## config.mk

```make
export PLATFORM = ihp-sg13g2
export DESIGN_NAME = fb_scan_reader
export DESIGN_NICKNAME = d
export VERILOG_FILES = /design/src/rtl/fb_scan_reader.sv
export SDC_FILE = /design/constraint.sdc
export NUM_CORES = 1
export LEC_CHECK = 0
export ABC_AREA = 1
export BUFFER_PORTS_ARGS = -buffer_cell sg13g2_buf_1
export CORE_ASPECT_RATIO = 2
export CORE_MARGIN = 24
export CORE_UTILIZATION = 55
export CTS_CLUSTER_SIZE = 8
export DETAILED_ROUTE_END_ITERATION = 8
export GPL_TIMING_DRIVEN = 0
export PLACE_DENSITY = 0.77
export SETUP_SLACK_MARGIN = 0.02
export SLEW_MARGIN = 20
export SYNTH_ARGS = -nofsm -noshare
export SYNTH_HDL_FRONTEND = slang
export SYNTH_SLANG_ARGS = --single-unit
```

## constraint.sdc

```tcl
create_clock -name clk -period 1.61 [get_ports clk]
set_input_delay 0.0805 -clock clk [delete_from_list [all_inputs] [get_ports clk]]
set_output_delay 0.0805 -clock clk [all_outputs]
set_load 0.05 [all_outputs]
```

## src/rtl/fb_scan_reader.sv

```systemverilog
// Frame-buffer read initiator: walks one frame in raster order through a single-port sram
// and streams the pixels out with sof/eol/eof markers behind a small prefetch FIFO.
module fb_scan_reader #(
   parameter int DATA_WIDTH = 12,
   parameter int ADDR_WIDTH = 17,
   parameter int H_PIX      = 320,
   parameter int V_PIX      = 240,
   parameter int FIFO_DEPTH = 4
) (
   input  logic                  clk,
   input  logic                  reset,
   input  logic                  start,
   output logic                  busy,
   output logic                  sram_en,
   output logic                  sram_we,
   output logic [ADDR_WIDTH-1:0] sram_addr,
   input  logic [DATA_WIDTH-1:0] sram_data,
   output logic                  pix_valid,
   input  logic                  pix_ready,
   output logic [DATA_WIDTH-1:0] pix_data,
   output logic                  pix_sof,
   output logic                  pix_eol,
   output logic                  pix_eof,
   output logic                  frame_done
);

   localparam int XW = (H_PIX > 1) ? $clog2(H_PIX) : 1;
   localparam int YW = (V_PIX > 1) ? $clog2(V_PIX) : 1;
   localparam int PW = $clog2(FIFO_DEPTH);
   localparam int CW = $clog2(FIFO_DEPTH + 1);

   localparam logic [ADDR_WIDTH-1:0] LAST_ADDR = ADDR_WIDTH'(H_PIX * V_PIX - 1);
   localparam logic [XW-1:0]         X_LAST    = XW'(H_PIX - 1);
   localparam logic [YW-1:0]         Y_LAST    = YW'(V_PIX - 1);
   localparam logic [CW-1:0]         DEPTH_C   = CW'(FIFO_DEPTH);

   typedef enum logic [1:0] {IDLE, FETCH, DRAIN} state_t;

   typedef struct packed {
      logic                  sof;
      logic                  eol;
      logic                  eof;
      logic [DATA_WIDTH-1:0] data;
   } entry_t;

   state_t                  state, state_next;
   logic [ADDR_WIDTH-1:0]   addr;
   logic [XW-1:0]           x;
   logic [YW-1:0]           y;
   logic                    inflight;
   logic                    infl_sof, infl_eol, infl_eof;
   entry_t                  fifo_mem [FIFO_DEPTH];
   entry_t                  head;
   logic [PW-1:0]           wr_ptr, rd_ptr;
   logic [CW-1:0]           count;
   logic [CW-1:0]           occupancy;
   logic                    issue, push, pop, frame_end;
   logic                    frame_done_q;

   // The in-flight read already owns a FIFO slot, so it counts toward occupancy.
   assign occupancy = count + CW'(inflight);
   assign push      = inflight;
   assign pop       = pix_valid & pix_ready;
   assign frame_end = (state == DRAIN) && pop && (count == CW'(1)) && !inflight;

   always_ff @(posedge clk) begin
      if (reset) state <= IDLE;
      else       state <= state_next;
   end

   always_comb begin
      state_next = state;
      issue      = 1'b0;
      case (state)
         IDLE: begin
            if (start) state_next = FETCH;
         end
         FETCH: begin
            if (occupancy < DEPTH_C) begin
               issue = 1'b1;
               if (addr == LAST_ADDR) state_next = DRAIN;
            end
         end
         DRAIN: begin
            if (frame_end) state_next = IDLE;
         end
         default: state_next = IDLE;
      endcase
   end

   always_ff @(posedge clk) begin
      if (reset || (state == IDLE && start)) begin
         addr <= '0;
         x    <= '0;
         y    <= '0;
      end else if (issue && addr != LAST_ADDR) begin
         addr <= addr + ADDR_WIDTH'(1);
         if (x == X_LAST) begin
            x <= '0;
            y <= y + YW'(1);
         end else begin
            x <= x + XW'(1);
         end
      end
   end

   // Markers ride one stage alongside the read so they land in the FIFO with their data.
   always_ff @(posedge clk) begin
      if (reset) begin
         inflight <= 1'b0;
         infl_sof <= 1'b0;
         infl_eol <= 1'b0;
         infl_eof <= 1'b0;
      end else begin
         inflight <= issue;
         infl_sof <= (x == '0) && (y == '0);
         infl_eol <= (x == X_LAST);
         infl_eof <= (x == X_LAST) && (y == Y_LAST);
      end
   end

   always_ff @(posedge clk) begin
      if (push) fifo_mem[wr_ptr] <= '{sof: infl_sof, eol: infl_eol, eof: infl_eof, data: sram_data};
   end

   always_ff @(posedge clk) begin
      if (reset) begin
         wr_ptr <= '0;
         rd_ptr <= '0;
         count  <= '0;
      end else begin
         if (push) wr_ptr <= wr_ptr + PW'(1);
         if (pop)  rd_ptr <= rd_ptr + PW'(1);
         case ({push, pop})
            2'b10:   count <= count + CW'(1);
            2'b01:   count <= count - CW'(1);
            default: count <= count;
         endcase
      end
   end

   always_ff @(posedge clk) begin
      if (reset) frame_done_q <= 1'b0;
      else       frame_done_q <= frame_end;
   end

   // Head fields are masked while empty so the stream reads all-zero out of reset.
   assign head       = fifo_mem[rd_ptr];
   assign pix_valid  = (count != '0);
   assign pix_data   = pix_valid ? head.data : '0;
   assign pix_sof    = pix_valid & head.sof;
   assign pix_eol    = pix_valid & head.eol;
   assign pix_eof    = pix_valid & head.eof;
   assign busy       = (state != IDLE);
   assign sram_en    = issue;
   assign sram_we    = 1'b0;
   assign sram_addr  = addr;
   assign frame_done = frame_done_q;

endmodule

```

==> impl_metrics.json, run 1 <==
{
  "synth_top_area_share_pct": 56.0,
  "root_buffer": "buf_8",
  "chipHeight_um": 235,
  "ys_ff_latch": 110,
  "worstPathRequired_ps": 1530,
  "ys_types": 26,
  "detail-route-antenna-nets": 0,
  "drtIter0Drc": 346,
  "grt_pass1_wl_um": 32100,
  "p_sw_mw": 1.97,
  "finClkSkew_ps": 9.64,
  "ys_seq_area_share_pct": 56.0,
  "crit_arrival_ps": 1450,
  "status": "complete, but fails checks",
  "crit_top_cell": "buf_4",
  "yosys-top-cells-area": "dfrbpq_1, nand2_1, o21ai_1",
  "post-route-drc-count": 0,
  "vdd_drop_max_uv": 7150,
  "drive_above_1_share_pct": 6.94,
  "p_int_mw": 6.29,
  "p_leak_nw": 367,
  "crit_slowest_cell": "dfrbpq_2",
  "fp.coreArea_um2": 16900,
  "violations": "max-fanout violations",
  "min_period_over_period_pct": 94.9,
  "hold_viol": 0,
  "rsz0062_at_grt": "true",
  "io_pins": 53,
  "area_growth_pct": 26.4,
  "finalSetupViolCount": 0,
  "postLayoutCoreUtil_pct": 72.0,
  "startpoint_type": "flop",
  "pwr-share-seq_pct": 52.7,
  "layout_common_cells": "tiehi, dfrbpq_1, nand2_1, buf_1, inv_1",
  "antenna_found_initial": 0,
  "ys.flop_type": "dfrbpq_1",
  "worstHoldPathType": "in -> reg",
  "clk_path_buf_depth": 2,
  "dp_hpwl_um": 16000,
  "yosys_warnings": 1,
  "slowest_delay_ps": 220,
  "hold_ws_ps": 36.9,
  "start_util_pct": 56.9,
  "num_rows": 48,
  "gp_congestion": 0.526,
  "cts_buffers": 17,
  "overflow": 0,
  "period_needed_ps": 1530,
  "cts_tree": "built",
  "first_global_vias": 4781,
  "max_slew_margin_pct": 89.3,
  "final.setup.tns_ps": 0,
  "crit_path_cell_trace": "inv_1, buf_4, buf_1, buf_4, o21ai_1, a21oi_1, buf_2",
  "dieArea_um2": 33300,
  "wirelength_um": 20600,
  "swShare_pct": 23.8,
  "n_antenna_cell": 0,
  "io_buffers": 51,
  "syn_area_per_cell_um2": 15.2,
  "fmax_mhz": 654,
  "worst_pin_slew_ps": 269,
  "drt_first_pass_iters": 4,
  "grt_max_degree": 17,
  "crit_path_end_kind": "primary output",
  "final_nets": 880,
  "syn-instance-count": 635,
  "n_tap_cell": 0,
  "power.density_nw_per_um2": 679,
  "via_per_inst": 5.70,
  "clock_latency_ps": 300,
  "netlist_area_um2": 9620,
  "layout_commonest_cell": "tiehi",
  "htree_levels": 4,
  "clkPwrFrac_pct": 27.2,
  "detailroute.via_count": 4922,
  "grt_util_all_layers_pct": 8.88,
  "path_max_fanout": 8,
  "crit_type": "reg -> out",
  "clock_sinks": 110,
  "maxCapViolations": 0,
  "wl_per_cell_um": 23.8,
  "drv_fanout": 1,
  "synth_area_leader_cell": "dfrbpq_1",
  "finalMaxSlewViolations": 0,
  "combPwrFrac_pct": 20.0,
  "die_w_um": 142,
  "clk_pin_slew_ps": 30
}
-- final timing paths --
kind,slack (ps),endpoint,cells past startpoint,startpoint
min reg2reg,290,fifo_mem[0][2],2,fifo_mem[0][2]
max,80,pix_sof,7,flop
min,40,fifo_mem[3][11],3,sram_data[11]
max reg2reg,110,y[2],12,x[1]
-- Yosys cell counts, types with 2 or more instances --
cell type	number
dfrbpq_1	110
nor2b_2	4
o21ai_1	70
nor2_2	4
inv_1	73
nor3_1	26
buf_1	27
xnor2_1	3
a21oi_1	63
nand2_1	99
nor2b_1	10
nand2b_1	35
nor4_1	3
nand4_1	5
nand3_1	29
inv_2	2
nor2_1	63
-- critical path, delay by kind of cell (launching register included) --
kind | cells | cell delay [ps]
compound gates | 2 | 190
buf+inv | 5 | 730
flops | 1 | 220
-- flip-flops by register name, indices dropped and copies added, names as in the netlist, 2 cells and up, named ones only --
register	count
fifo_mem	60
sram_addr	17
x	9
y	8
count	3
rd_ptr	2
state	2
wr_ptr	2
-- through the flow --
stage | setup WS (ps) | std cells | power [mW] | area, µm²
floorplan | 217 | 744 | 5.36 | 10400
global placement | 192 | 795 | 5.69 | 10800
detailed placement | -123 | 824 | 5.82 | 11000
CTS | 16.3 | 856 | 8.16 | 12000
global route | -12.9 | 864 | 8.56 | 12200
finish | 81.3 | 864 | 8.27 | 12200
-- timing repair --
action,in CTS,in global routing
gates cloned,0,0
pin swaps,1,4
hold endpoints to repair,19,1
setup buffers,4,7
hold buffers,10,1
setup endpoints to repair,25,27
resized for setup,24,20
-- power groups by stage --
stage	combinational (mW)	clock, mW	sequential (mW)
finish	1.66	2.25	4.36
CTS	1.52	2.28	4.35
global placement	1.34	0	4.36
detailed placement	1.45	0	4.37
global route	1.79	2.38	4.39
floorplan	1.03	0	4.33
-- cells by family after synthesis --
logic type / count (synthesis) / share of synthesized area [%]
AOI/OAI and AO/OA: 134 / 12.7
xor gates and xnor gates: 4 / 0.603
buffers and inverters: 104 / 6.71
DFF: 110 / 56.0
other: 2 / 0.151
and+or+nand+nor: 281 / 23.9
-- routing by layer --
layer,vias to the layer above,track usage (%),wire [µm]
Metal2,2207,25.8,11700
Metal4,2,0.945,1690
Metal1,2488,-,-
Metal3,225,10.6,7140
Metal5,-,0,2
-- layout make-up --
class / instances / area, µm²
tie cells: 111 / 806
plain buffers: 28 / 227
repair buffers: 102 / 982
clock buffers: 17 / 749
flip-flops and latches: 110 / 5390
fillers: 798 / 4730
inverters: 75 / 412
clock inverters: 2 / 10.9
multi-input cells: 419 / 3590
(Power assumes the default switching activity.)
==> inputs of run 2 (changes only) <==
--- a/config.mk
+++ b/config.mk
@@ -5,7 +5,6 @@
 export SDC_FILE = /design/constraint.sdc
 export NUM_CORES = 1
 export LEC_CHECK = 0
-export ABC_AREA = 1
 export BUFFER_PORTS_ARGS = -buffer_cell sg13g2_buf_1
 export CORE_ASPECT_RATIO = 2
 export CORE_MARGIN = 24
==> run 2 against run 1 <==
The run still ends with max-fanout violations unresolved. Clock skew is 1.1 ps lower. Synthesized cell count shrank 24%. Worst setup slack better by 28 ps. Worst hold slack got worse by 16 ps. Via count shrank 14%. Non-clock buffer count is 6 lower. Cell count is 19% lower. Total power fell by 14%. First-iteration DRC count increased by 14%. Synthesized area is 3.9% higher. Combinational power decreased by 57%. Count of clock-buffer cells in the layout unchanged. Critical endpoint is now sram_addr[7]. Largest cell class unchanged. Largest power group unchanged.
==> impl_metrics.json, run 2 <==
{
  "status": "complete, but fails checks",
  "violations": "max-fanout violations",
  "n_tap_cell": 0,
  "synth_area_leader_cell": "dfrbpq_1",
  "worstPathRequired_ps": 1790,
  "ys_seq_area_share_pct": 53.9,
  "synth_commonest_cells": "dfrbpq_1, mux2_1, nor2_1, buf_1, and2_1",
  "layout_common_cells": "tiehi, dfrbpq_1, buf_1, mux2_1, nor2_1",
  "detailroute.via_count": 4243,
  "ys_types": 34,
  "dieArea_um2": 34200,
  "overflow": 0,
  "worstHoldPathType": "in -> reg",
  "hold_viol": 0,
  "final_cells": 700,
  "start_util_pct": 56.8,
  "gp_congestion": 0.502,
  "drt_first_pass_iters": 4,
  "rsz0062_at_grt": "true",
  "min_period_over_period_pct": 93.2,
  "drive_above_1_share_pct": 9.43,
  "max_slew_margin_pct": 87.6,
  "yosysMostFrequentCell": "dfrbpq_1",
  "io_buffers": 49,
  "die_w_um": 143,
  "first_global_vias": 4272,
  "io_pins": 53,
  "cts_tree": "built",
  "drtIter0Drc": 393,
  "via_per_inst": 6.06,
  "root_buffer": "buf_8",
  "crit_arrival_ps": 1680,
  "syn-instance-count": 485,
  "grt_util_all_layers_pct": 7.77,
  "area_growth_pct": 23.7,
  "startpoint_type": "flop",
  "detail-route-antenna-nets": 0,
  "maxCapViolations": 0,
  "clk_pin_slew_ps": 30,
  "cts_buffers": 17,
  "worst_pin_slew_ps": 310,
  "clk_path_buf_depth": 2,
  "layout_commonest_cell": "tiehi",
  "grt_pass1_wl_um": 29600,
  "htree_levels": 4,
  "clock_latency_ps": 300,
  "ys_ff_latch": 110,
  "drv_fanout": 1,
  "finalSetupViolCount": 0,
  "finalMaxSlewViolations": 0,
  "fp.coreArea_um2": 17600,
  "grt_max_degree": 17,
  "antenna_found_initial": 0,
  "yosys_warnings": 1,
  "path_max_fanout": 8,
  "crit_path_end_kind": "flop",
  "clock_sinks": 110,
  "wirelength_um": 19200,
  "dp_hpwl_um": 14900,
  "period_needed_ps": 1500,
  "p_leak_nw": 407,
  "dp.cells": 666,
  "finClkSkew_ps": 8.51,
  "wl_per_cell_um": 27.5,
  "power.density_nw_per_um2": 576,
  "ys.flop_type": "dfrbpq_1",
  "chipHeight_um": 239,
  "n_antenna_cell": 0,
  "num_rows": 49,
  "synth_top_area_share_pct": 53.9,
  "vdd_drop_max_uv": 5020,
  "final_nets": 716,
  "netlist_area_um2": 9990,
  "crit_type": "reg -> reg",
  "post-route-drc-count": 0,
  "fmax_mhz": 666,
  "largest_reg_flops": 60,
  "final.setup.tns_ps": 0,
  "syn_area_per_cell_um2": 20.6,
  "yosys-top-cells-area": "dfrbpq_1, mux2_1, mux4_1",
  "regMostFlops": "fifo_mem"
}
-- run 2: cells by family after synthesis --
family / after synthesis / share of synthesized area (%)
compound gates: 31 / 2.98
xor+xnor: 9 / 1.31
buf+inv: 53 / 4.19
flops: 110 / 53.9
mux: 95 / 20.2
other cells: 2 / 0.145
simple gates: 185 / 17.2
-- run 2: what timing repair did --
item	4_1_cts	5_1_grt
hold buffers	5	1
gates resized for setup	14	20
pin swaps	3	1
setup buffers	5	5
endpoints found under the setup margin	41	55
endpoints found under the hold margin	8	1
-- run 2: layout make-up --
class / instances / area, µm²
Inverter: 16 / 87.1
Tie cell: 111 / 806
Multi-Input combinational cell: 320 / 4210
Buffer: 36 / 325
Fill cell: 777 / 5250
Clock buffer: 17 / 749
Timing Repair Buffer: 88 / 775
Sequential cell: 110 / 5390
Clock inverter: 2 / 10.9
-- run 2: per-stage QoR --
step | power [mW] | cell area [µm²] | setup slack (ps) | hold slack (ps) | utilization (%)
4_1_cts | 7.13 | 12200 | 24.5 | 4.31 | 69.5
3_5_place_dp | 4.87 | 11300 | -145 | 301 | 64.2
6_report | 7.12 | 12400 | 109 | 21.2 | 70.2
2_1_floorplan | 4.69 | 10800 | 137 | 198 | -
3_3_place_gp | 4.82 | 11100 | 154 | 292 | 63.3
5_1_grt | 7.31 | 12400 | 15.2 | 9.87 | 70.2
-- run 2: where the power goes --
group	switching, mW	internal (mW)
Sequential	0.104	4.05
Combinational	0.347	0.375
Clock	0.751	1.49
Total	1.20	5.91
-- run 2: worst max-delay path: stages (launching register included) --
cell and delay (ps):
dfrbpq_1 230, nand4_1 130, buf_2 120, nor4_2 180
and2_1 140, buf_4 130, buf_8 90, buf_2 140
nor3_1 90, mux2_1 140
-- run 2: worst paths after layout --
kind | startpoint | end | slack, ps | cells past startpoint
max | sram_addr[0] | sram_addr[7] | 110 | 9
min | sram_data[2] | fifo_mem[3][2] | 20 | 2
max reg2reg | sram_addr[0] | sram_addr[7] | 110 | 9
min reg2reg | y[7] | infl_eof | 310 | 2
-- run 2: metal layers --
layer / track usage (%) / up-vias / wire length, µm
Metal3: 9.41 / 144 / 6840
Metal4: 0.984 / 6 / 1240
Metal5: 0 / - / 20
Metal1: - / 2128 / -
Metal2: 22.0 / 1965 / 11100
==> inputs of run 3 (changes only) <==
--- a/config.mk
+++ b/config.mk
@@ -12,7 +12,7 @@
 export CTS_CLUSTER_SIZE = 8
 export DETAILED_ROUTE_END_ITERATION = 8
 export GPL_TIMING_DRIVEN = 0
-export PLACE_DENSITY = 0.77
+export PLACE_DENSITY_LB_ADDON = 0.12
 export SETUP_SLACK_MARGIN = 0.02
 export SLEW_MARGIN = 20
 export SYNTH_ARGS = -nofsm -noshare
==> run 3 against run 2 <==
Core utilization increased by 0.29 points. Sequential share of layout area decreased by 0.18 points. The flow still finishes with violations (max-fanout violations). Total power about the same. Design area increased by 0.41%. Flip-flop and latch count unchanged. Largest power group unchanged. Cell count increased by 0.29%. Sequential power about the same. Via count decreased by 0.87%.
==> impl_metrics.json, run 3 (synthesized netlist as in run 2, its figures left out) <==
{
  "status": "complete, but fails checks",
  "violations": "max-fanout violations",
  "min_from": "sram_data[6]",
  "period_needed_ps": 1510,
  "placed_area_um2": 11300,
  "via_per_inst": 5.99,
  "max_slew_margin_pct": 87.6,
  "busiest_layer": "Metal2",
  "setup_ws_ps": 103,
  "wl_metal2_um": 11600,
  "area_growth_pct": 24.2,
  "worstPathRequired_ps": 1790,
  "power.density_nw_per_um2": 574,
  "drive_above_1_share_pct": 10.3,
  "n_tap_cell": 0,
  "layout_commonest_cell": "tiehi",
  "largest_reg_flops": 60,
  "regToRegSetupSlack_ps": 100,
  "io_buffers": 49,
  "p_leak_nw": 402,
  "dieArea_um2": 34200,
  "hold_viol": 0,
  "wl_metal4_um": 1260,
  "wirelength_um": 19400,
  "final_nets": 718,
  "num_rows": 49,
  "rsz0062_at_grt": "false",
  "r2r_start": "sram_addr[1]",
  "grtUsagemetal4_pct": 0.695,
  "drtIter0Drc": 313,
  "regMostFlops": "fifo_mem",
  "layout_common_cells": "tiehi, dfrbpq_1, buf_1, mux2_1, nor2_1",
  "overflow": 0,
  "detailroute.via_count": 4206,
  "dp_hpwl_um": 15200,
  "multiInputGateArea_um2": 4230,
  "min_to": "fifo_mem[1][6]",
  "use_metal2_pct": 23.3,
  "p_total_mw": 7.12,
  "htree_levels": 4,
  "start_util_pct": 56.8,
  "io_pins": 53,
  "fillers": 796,
  "post-route-drc-count": 0,
  "cts_buffers": 17,
  "chipHeight_um": 239,
  "drv_fanout": 1,
  "first_global_vias": 4177,
  "dp.cells": 666,
  "worst_r2r_endpoint": "y[0]",
  "finalSetupViolCount": 0,
  "cts_tree": "built",
  "min_period_over_period_pct": 93.6,
  "crit_path_end_kind": "flop",
  "stdcell_area_um2": 12400,
  "path_max_fanout": 8,
  "metal3_length_um": 6600,
  "hold_path_depth": 2,
  "worst_pin_slew_ps": 310,
  "final_cells": 702,
  "detail-route-antenna-nets": 0,
  "maxCapViolations": 0,
  "startpoint_type": "flop",
  "finalMaxSlewViolations": 0,
  "grt_max_degree": 17,
  "fp.coreArea_um2": 17600,
  "clock_sinks": 110,
  "die_w_um": 143,
  "clock_latency_ps": 300,
  "worstRegToRegCells": 9,
  "root_buffer": "buf_8",
  "clk_path_buf_depth": 2,
  "fmax_mhz": 664,
  "n_antenna_cell": 0,
  "worstHoldPathType": "in -> reg",
  "wl_per_cell_um": 27.7,
  "finClkSkew_ps": 5.20,
  "regArea_um2": 5390,
  "metal3_usage_pct": 9.41,
  "clk_pin_slew_ps": 30,
  "antenna_found_initial": 0,
  "grt_util_all_layers_pct": 8.00,
  "dpl_worst_slack_ps": -323,
  "drt_first_pass_iters": 4,
  "crit_arrival_ps": 1690,
  "crit_type": "reg -> reg",
  "vdd_drop_max_uv": 5650,
  "gp_congestion": 0.488,
  "grt_pass1_wl_um": 29800
}
## run 3: cell count changes in the layout (fill, tap and decap cells not counted), sizes merged
cell	change
buf	+5
dlygate4sd3	-3
## run 3: critical path: stages (launching register included)
cell and delay [ps]:
dfrbpq_1 230, nand4_1 150, buf_2 130, nor4_2 180, and2_1 130, buf_4 130, buf_8 90, buf_4 130
nor3_1 70, mux2_1 140
## run 3: final cells by class
| type | count | area share [%] |
|---|---|---|
| Sequential cell | 110 | 43.4 |
| Multi-Input combinational cell | 320 | 34.1 |
| Timing Repair Buffer | 90 | 6.43 |
| Inverter | 16 | 0.716 |
| Clock inverter | 2 | 0.0877 |
| Clock buffer | 17 | 6.04 |
| Tie cell | 111 | 6.49 |
| Buffer | 36 | 2.73 |
## run 3: worst max path at each step
| stage | slack, ps | from | endpoint | cells after the start |
|---|---|---|---|---|
| 3_3_place_gp | 160 | sram_addr[1] | sram_addr[16] | 6 |
| 3_5_place_dp | -320 | count[1] | sram_addr[6] | 12 |
| 6_report | 100 | sram_addr[1] | y[0] | 9 |
| 4_1_cts | 20 | count[1] | sram_addr[6] | 12 |
| 5_1_grt | 20 | count[1] | sram_en | 10 |
| 2_1_floorplan | 140 | sram_addr[1] | sram_addr[16] | 6 |
## run 3: metrics by stage
step                      setup TNS [ps]  utilization (%)  hold WS (ps)
after floorplan                        0                -           198
after global placement                 0             63.3           285
after detailed placement           -5710             64.2           297
after CTS                              0             69.4         0.323
after global routing                   0             70.5          3.39
final                                  0             70.5          16.2
## run 3: report_power, final
group | internal [mW] | switching (mW)
Sequential | 4.05 | 0.105
Clock | 1.49 | 0.747
Combinational | 0.376 | 0.351
Total | 5.91 | 1.20
## run 3: repair_timing
item	4_1_cts	5_1_grt
hold buffers	2	1
pin swaps	3	4
endpoints found under the setup margin	50	50
setup buffers	6	9
hold endpoints to repair	6	1
gates resized for setup	19	27
## run 3: layer usage
metal | share of wire, % | up-vias
Metal1 | - | 2132
Metal2 | 60 | 1908
Metal3 | 34 | 166
Metal4 | 6.5 | 0
Metal5 | 0 | -
